**config.mk**
```make
export PLATFORM = asap7
export DESIGN_NAME = operand_fetch
export DESIGN_NICKNAME = d
export VERILOG_FILES = /design/src/rtl/operand_fetch.sv
export SDC_FILE = /design/constraint.sdc
export NUM_CORES = 2
export LEC_CHECK = 0
export ABC_AREA = 0
export BUFFER_PORTS_ARGS = -buffer_cell BUFx2_ASAP7_75t_R
export CAP_MARGIN = 20
export CORE_MARGIN = 1.5
export CORE_UTILIZATION = 57
export CORNER = WC
export DETAILED_ROUTE_END_ITERATION = 12
export GPL_TIMING_DRIVEN = 0
export PLACE_DENSITY_LB_ADDON = 0.05
export SYNTH_ARGS = -nofsm -noshare
export SYNTH_HDL_FRONTEND = slang
export SYNTH_SLANG_ARGS = --single-unit
```
**constraint.sdc**
```tcl
# times in ps, capacitances in fF
create_clock -name clock -period 495 [get_ports clock]
set_clock_uncertainty 15 [all_clocks]
set_input_delay 24.75 -clock clock [delete_from_list [all_inputs] [get_ports clock]]
set_output_delay 24.75 -clock clock [all_outputs]
set_load 2 [all_outputs]
```
**src/rtl/operand_fetch.sv**
```systemverilog
// Decode-side operand fetch: latches an instruction, splits its fields, reads rs/rt from a local
// register array and holds the results behind a valid/ack handshake. Option: OPERAND_FETCH_BYPASS_EN.
module operand_fetch #(
   parameter int unsigned DECODE_STAGE = 1,
   parameter int unsigned DATA_WIDTH   = 32,
   parameter int unsigned REG_COUNT    = 32
) (
   input  logic                  clock,
   input  logic                  reset_n,
   input  logic [2:0]            stage,
   input  logic [31:0]           instruction,
   input  logic                  wbWrite,
   input  logic [4:0]            wbAddress,
   input  logic [DATA_WIDTH-1:0] wbData,
   input  logic                  ack,
   output logic [DATA_WIDTH-1:0] readData1,
   output logic [DATA_WIDTH-1:0] readData2,
   output logic [4:0]            rsAddr,
   output logic [4:0]            rtAddr,
   output logic [4:0]            rdAddr,
   output logic [4:0]            shamt,
   output logic [5:0]            opcode,
   output logic [5:0]            funct,
   output logic [31:0]           immExt,
   output logic                  valid,
   output logic                  busy,
   output logic                  overrun
);

   typedef enum logic [1:0] {StIdle, StCapture, StHold} state_e;

   state_e                  state_q, state_d;
   logic [31:0]             instr_q;
   logic [DATA_WIDTH-1:0]   regs [REG_COUNT];
   logic                    valid_d, overrun_d;
   logic                    latch_en, load_en;
   logic                    req, wr_en;
   logic [4:0]              rs, rt;
   logic [DATA_WIDTH-1:0]   rs_val, rt_val;

   assign req   = (stage == 3'(DECODE_STAGE));
   assign wr_en = wbWrite && (wbAddress != 5'd0) && ({27'd0, wbAddress} < REG_COUNT);
   assign rs    = instr_q[25:21];
   assign rt    = instr_q[20:16];
   assign busy  = (state_q != StIdle);

   always_comb begin
      rs_val = '0;
      rt_val = '0;
      if (rs != 5'd0 && {27'd0, rs} < REG_COUNT) rs_val = regs[rs];
      if (rt != 5'd0 && {27'd0, rt} < REG_COUNT) rt_val = regs[rt];
`ifdef OPERAND_FETCH_BYPASS_EN
      // Forward a write landing on the same edge the operands are loaded.
      if (wr_en && wbAddress == rs) rs_val = wbData;
      if (wr_en && wbAddress == rt) rt_val = wbData;
`endif
   end

   always_comb begin
      state_d   = state_q;
      valid_d   = valid;
      overrun_d = 1'b0;
      latch_en  = 1'b0;
      load_en   = 1'b0;
      case (state_q)
         StIdle: begin
            if (req) begin
               latch_en = 1'b1;
               state_d  = StCapture;
            end
         end
         StCapture: begin
            load_en = 1'b1;
            valid_d = 1'b1;
            state_d = StHold;
         end
         StHold: begin
            if (ack) begin
               valid_d = 1'b0;
               if (req) begin
                  latch_en = 1'b1;
                  state_d  = StCapture;
               end else begin
                  state_d = StIdle;
               end
            end else if (req) begin
               overrun_d = 1'b1;
            end
         end
         default: state_d = StIdle;
      endcase
   end

   always_ff @(posedge clock or negedge reset_n) begin
      if (!reset_n) begin
         for (int i = 0; i < int'(REG_COUNT); i++) regs[i] <= '0;
      end else if (wr_en) begin
         regs[wbAddress] <= wbData;
      end
   end

   always_ff @(posedge clock or negedge reset_n) begin
      if (!reset_n) begin
         state_q   <= StIdle;
         instr_q   <= '0;
         valid     <= 1'b0;
         overrun   <= 1'b0;
         readData1 <= '0;
         readData2 <= '0;
         rsAddr    <= '0;
         rtAddr    <= '0;
         rdAddr    <= '0;
         shamt     <= '0;
         opcode    <= '0;
         funct     <= '0;
         immExt    <= '0;
      end else begin
         state_q <= state_d;
         valid   <= valid_d;
         overrun <= overrun_d;
         if (latch_en) instr_q <= instruction;
         if (load_en) begin
            readData1 <= rs_val;
            readData2 <= rt_val;
            opcode    <= instr_q[31:26];
            rsAddr    <= instr_q[25:21];
            rtAddr    <= instr_q[20:16];
            rdAddr    <= instr_q[15:11];
            shamt     <= instr_q[10:6];
            funct     <= instr_q[5:0];
            immExt    <= {{16{instr_q[15]}}, instr_q[15:0]};
         end
      end
   end

endmodule

```
==> run_results.csv <==
group,metric,value,unit
final_layout,utilization,0.695,
global_routing,m2_usage,0.527,
sta,slew_headroom,0.266,
logic_synthesis,ys_seq_elements,1124,
final_layout,area_delta_synth_final,20.7,%
setup_path,crit_chain,"INVx1 > BUFx2 > OR4x2 > AO32x1 > BUFx2",
setup_path,crit_fanout,10,
clock_network,htree_num_levels,3,
logic_synthesis,syn_area,990,um2
logic_synthesis,synthCells,7467,
drt,drt_wl_total,48000,um
global_routing,grtUsagem4,0.227,
logic_synthesis,yosysWarnings,1,
clock_network,cts_max_path_buffers,3,
setup_path,start_kind,"register",
global_routing,first_global_vias,74435,
die,coreArea,1720,um2
logic_synthesis,synth-async-reset-ratio,1.00,
setup_path,crit_type,"register to register",
power,ir_drop,0.00438,V
place,port_buffers,204,
place,gp_congestion,0.758,
global_routing,busiest_layer,"M2",
sta,fin_crit,638,ps
final_layout,nets,9508,
sta,final.setup.worst_slack,-143,ps
die,die_h,44.7,um
sta,hold_slack,5.85,ps
logic_synthesis,ys.flop_type,"DFFASRHQNx1",
clock_network,clock-sinks,1124,
clock_network,clock_latency,172,ps
global_routing,gr-usage-all-layers,0.271,
setup_path,required,638,ps
global_routing,use_m3,0.471,
drt,firstDrtPassIters,7,
setup_path,cp_data_arrival_time,781,ps
clock_network,cts_buffers,70,
logic_synthesis,synth.avg_cell_area,0.133,um2
logic_synthesis,seq_area_frac_synth,0.430,
final_layout,drive_gt1_frac,0.316,
setup_path,cpMostUsedCell,"BUFx2",
sta,hold_violations,0,
clock_network,clk_pin_slew,29,ps
setup_path,crit_path_top_delay_cell,"DFFASRHQNx1",
drt,routedWlPerCell,4.87,um
die,start_util,0.576,
final_layout,layout_commonest_cell,"AO21x1",
drt,viasPerCell,9.74,
die,rows,153,
global_routing,grt_max_degree,69,
global_routing,grt_pass1_wl,60700,um
job,drv_cap,0,
setup_path,critPathMaxStageDelay,185,ps
power,p_per_area,8240,nW/um2
clock_network,cts_tree,"built",
global_routing,gr-total-overflow,0,
sta,max_slew.worst_pin.slew,235,ps
sta,rsz0062_at_grt,"yes",
sta,finalCritPeriodShare,1.29,
final_layout,final_cell_mix,"AO21x1, DFFASRHQNx1, TIEHIx1",
setup_path,endpoint_kind,"register",
die,dieArea,2000,um2
status,violations,"negative setup slack",
final_layout,antenna_cells,0,
place,hpwl,33600,um
power,total_power,9.85,mW
status,status,"finished, violations left",
sta,drv_slew,0,
drt,drcViolationCount,0,
drt,drt-initial-drc-count,3947,
power,p_leak,11700,nW
die,chipWidth,44.7,um
die,io_pins,207,
sta,setup_viol_count_final,65,
drt,num_vias,96120,
clock_network,cts-root-buf,"BUFx8",
logic_synthesis,yosysUniqueCellTypes,35,
sta,fmax,1570,MHz
drt,final_antenna_net_count,0,
sta,fin_setup_tns,-6014,ps
worst_hold_path,hold_class,"primary input to register",
[logic make-up after synthesis]
group / count (synthesis) / synth area share
compound gates: 2550 / 0.268
buf+inv: 1428 / 0.0910
flops: 1124 / 0.430
other cells: 1 / 0.0000442
simple gates: 2364 / 0.210
[final timing paths]
path / startpoint / to / slack (ps) / cells after the start
setup reg to reg: instr_q[20]$_DFFE_PN0P_ / readData2[12]$_DFFE_PN0P_ / -143 / 5
hold / removal: instruction[10] / instr_q[10]$_DFFE_PN0P_ / 6 / 7
min in group asynchronous: reset_n / valid$_DFFE_PN0P_ / 13 / 8
setup / recovery: instr_q[20]$_DFFE_PN0P_ / readData2[12]$_DFFE_PN0P_ / -143 / 5
max in group asynchronous: reset_n / regs[957]$_DFFE_PN0P_ / 7 / 13
hold reg to reg: shamt[1]$_DFFE_PN0P_ / shamt[1]$_DFFE_PN0P_ / 68 / 1
[flip-flops by register name, indices dropped and copies added, names as in the netlist]
| signal | cells |
|---|---|
| regs | 992 |
| instr_q | 32 |
| readData1 | 32 |
| readData2 | 32 |
| opcode | 6 |
| funct | 5 |
| rdAddr | 5 |
| rsAddr | 5 |
| rtAddr | 5 |
| shamt | 4 |
| immExt | 2 |
| state_q | 2 |
| overrun | 1 |
| valid | 1 |
[power by group]
part | switching, mW | internal, mW | leakage (nW)
Combinational | 2.46 | 2.33 | 8190
Sequential | 0.591 | 2.69 | 2880
Clock | 0.835 | 0.920 | 622
[routing by layer]
metal  vias up  wire length (um)
M4        3296             12600
M2       49460             10900
M7           -                79
M6          28               672
M1       27941                 -
M5         640              4300
M3       14755             19500
[cells in the mapped netlist, types with 7 or more instances]
master / number / area [um2]
AO21x1: 1327 / 116
DFFASRHQNx1: 1124 / 426
NOR2x1: 1046 / 91.5
BUFx2: 713 / 52.0
OA211x2: 700 / 81.6
NAND2x1: 691 / 60.4
INVx1: 601 / 26.3
AND2x2: 289 / 25.3
OA21x2: 178 / 18.2
OR3x1: 164 / 14.3
BUFx3: 87 / 7.61
AO32x1: 75 / 8.75
AO221x1: 66 / 9.62
AOI221x1: 56 / 11.4
AND3x1: 54 / 4.72
OR2x2: 48 / 4.20
OR4x1: 43 / 4.39
OAI21x1: 34 / 3.97
OAI22x1: 34 / 4.96
AOI21x1: 32 / 3.73
OR5x1: 19 / 2.22
AO22x1: 16 / 2.10
AOI22x1: 16 / 2.33
AOI211x1: 12 / 2.10
AND4x1: 8 / 0.816
BUFx6f: 8 / 1.17
BUFx12f: 7 / 1.84
BUFx4f: 7 / 0.816
[final cells by class]
class | instances | area, um2
Timing Repair Buffer | 826 | 83.7
Clock buffer | 101 | 27.1
Tap cell | 383 | 11.2
Multi-Input combinational cell | 4914 | 478
Tie cell | 1124 | 49.2
Sequential cell | 1124 | 426
Clock inverter | 26 | 3.11
Fill cell | 8985 | 525
Buffer | 767 | 90.4
Inverter | 605 | 26.9
[per-stage QoR]
stage / instance area (um2) / worst slack, ps / std cells
floorplan: 1040 / -24.3 / 8590
global placement: 1070 / -3311 / 9177
detailed placement: 1070 / -280 / 9196
CTS: 1170 / -109 / 9751
global route: 1200 / -116 / 9870
finish: 1200 / -143 / 9870
[critical path: cells and delay by family, from the launching register on]
family          cells  cell delay [ps]
compound gates      1               57
buf+inv             3              246
flops               1              185
simple gates        1              112
[timing repair]
item | CTS | global route
setup endpoints to repair | 117 | 228
hold buffers | 342 | 0
cloned | 17 | 24
hold endpoints to repair | 1353 | 0
setup buffers | 87 | 138
pin swaps | 120 | 223
Power figures use the tool's default switching activity.
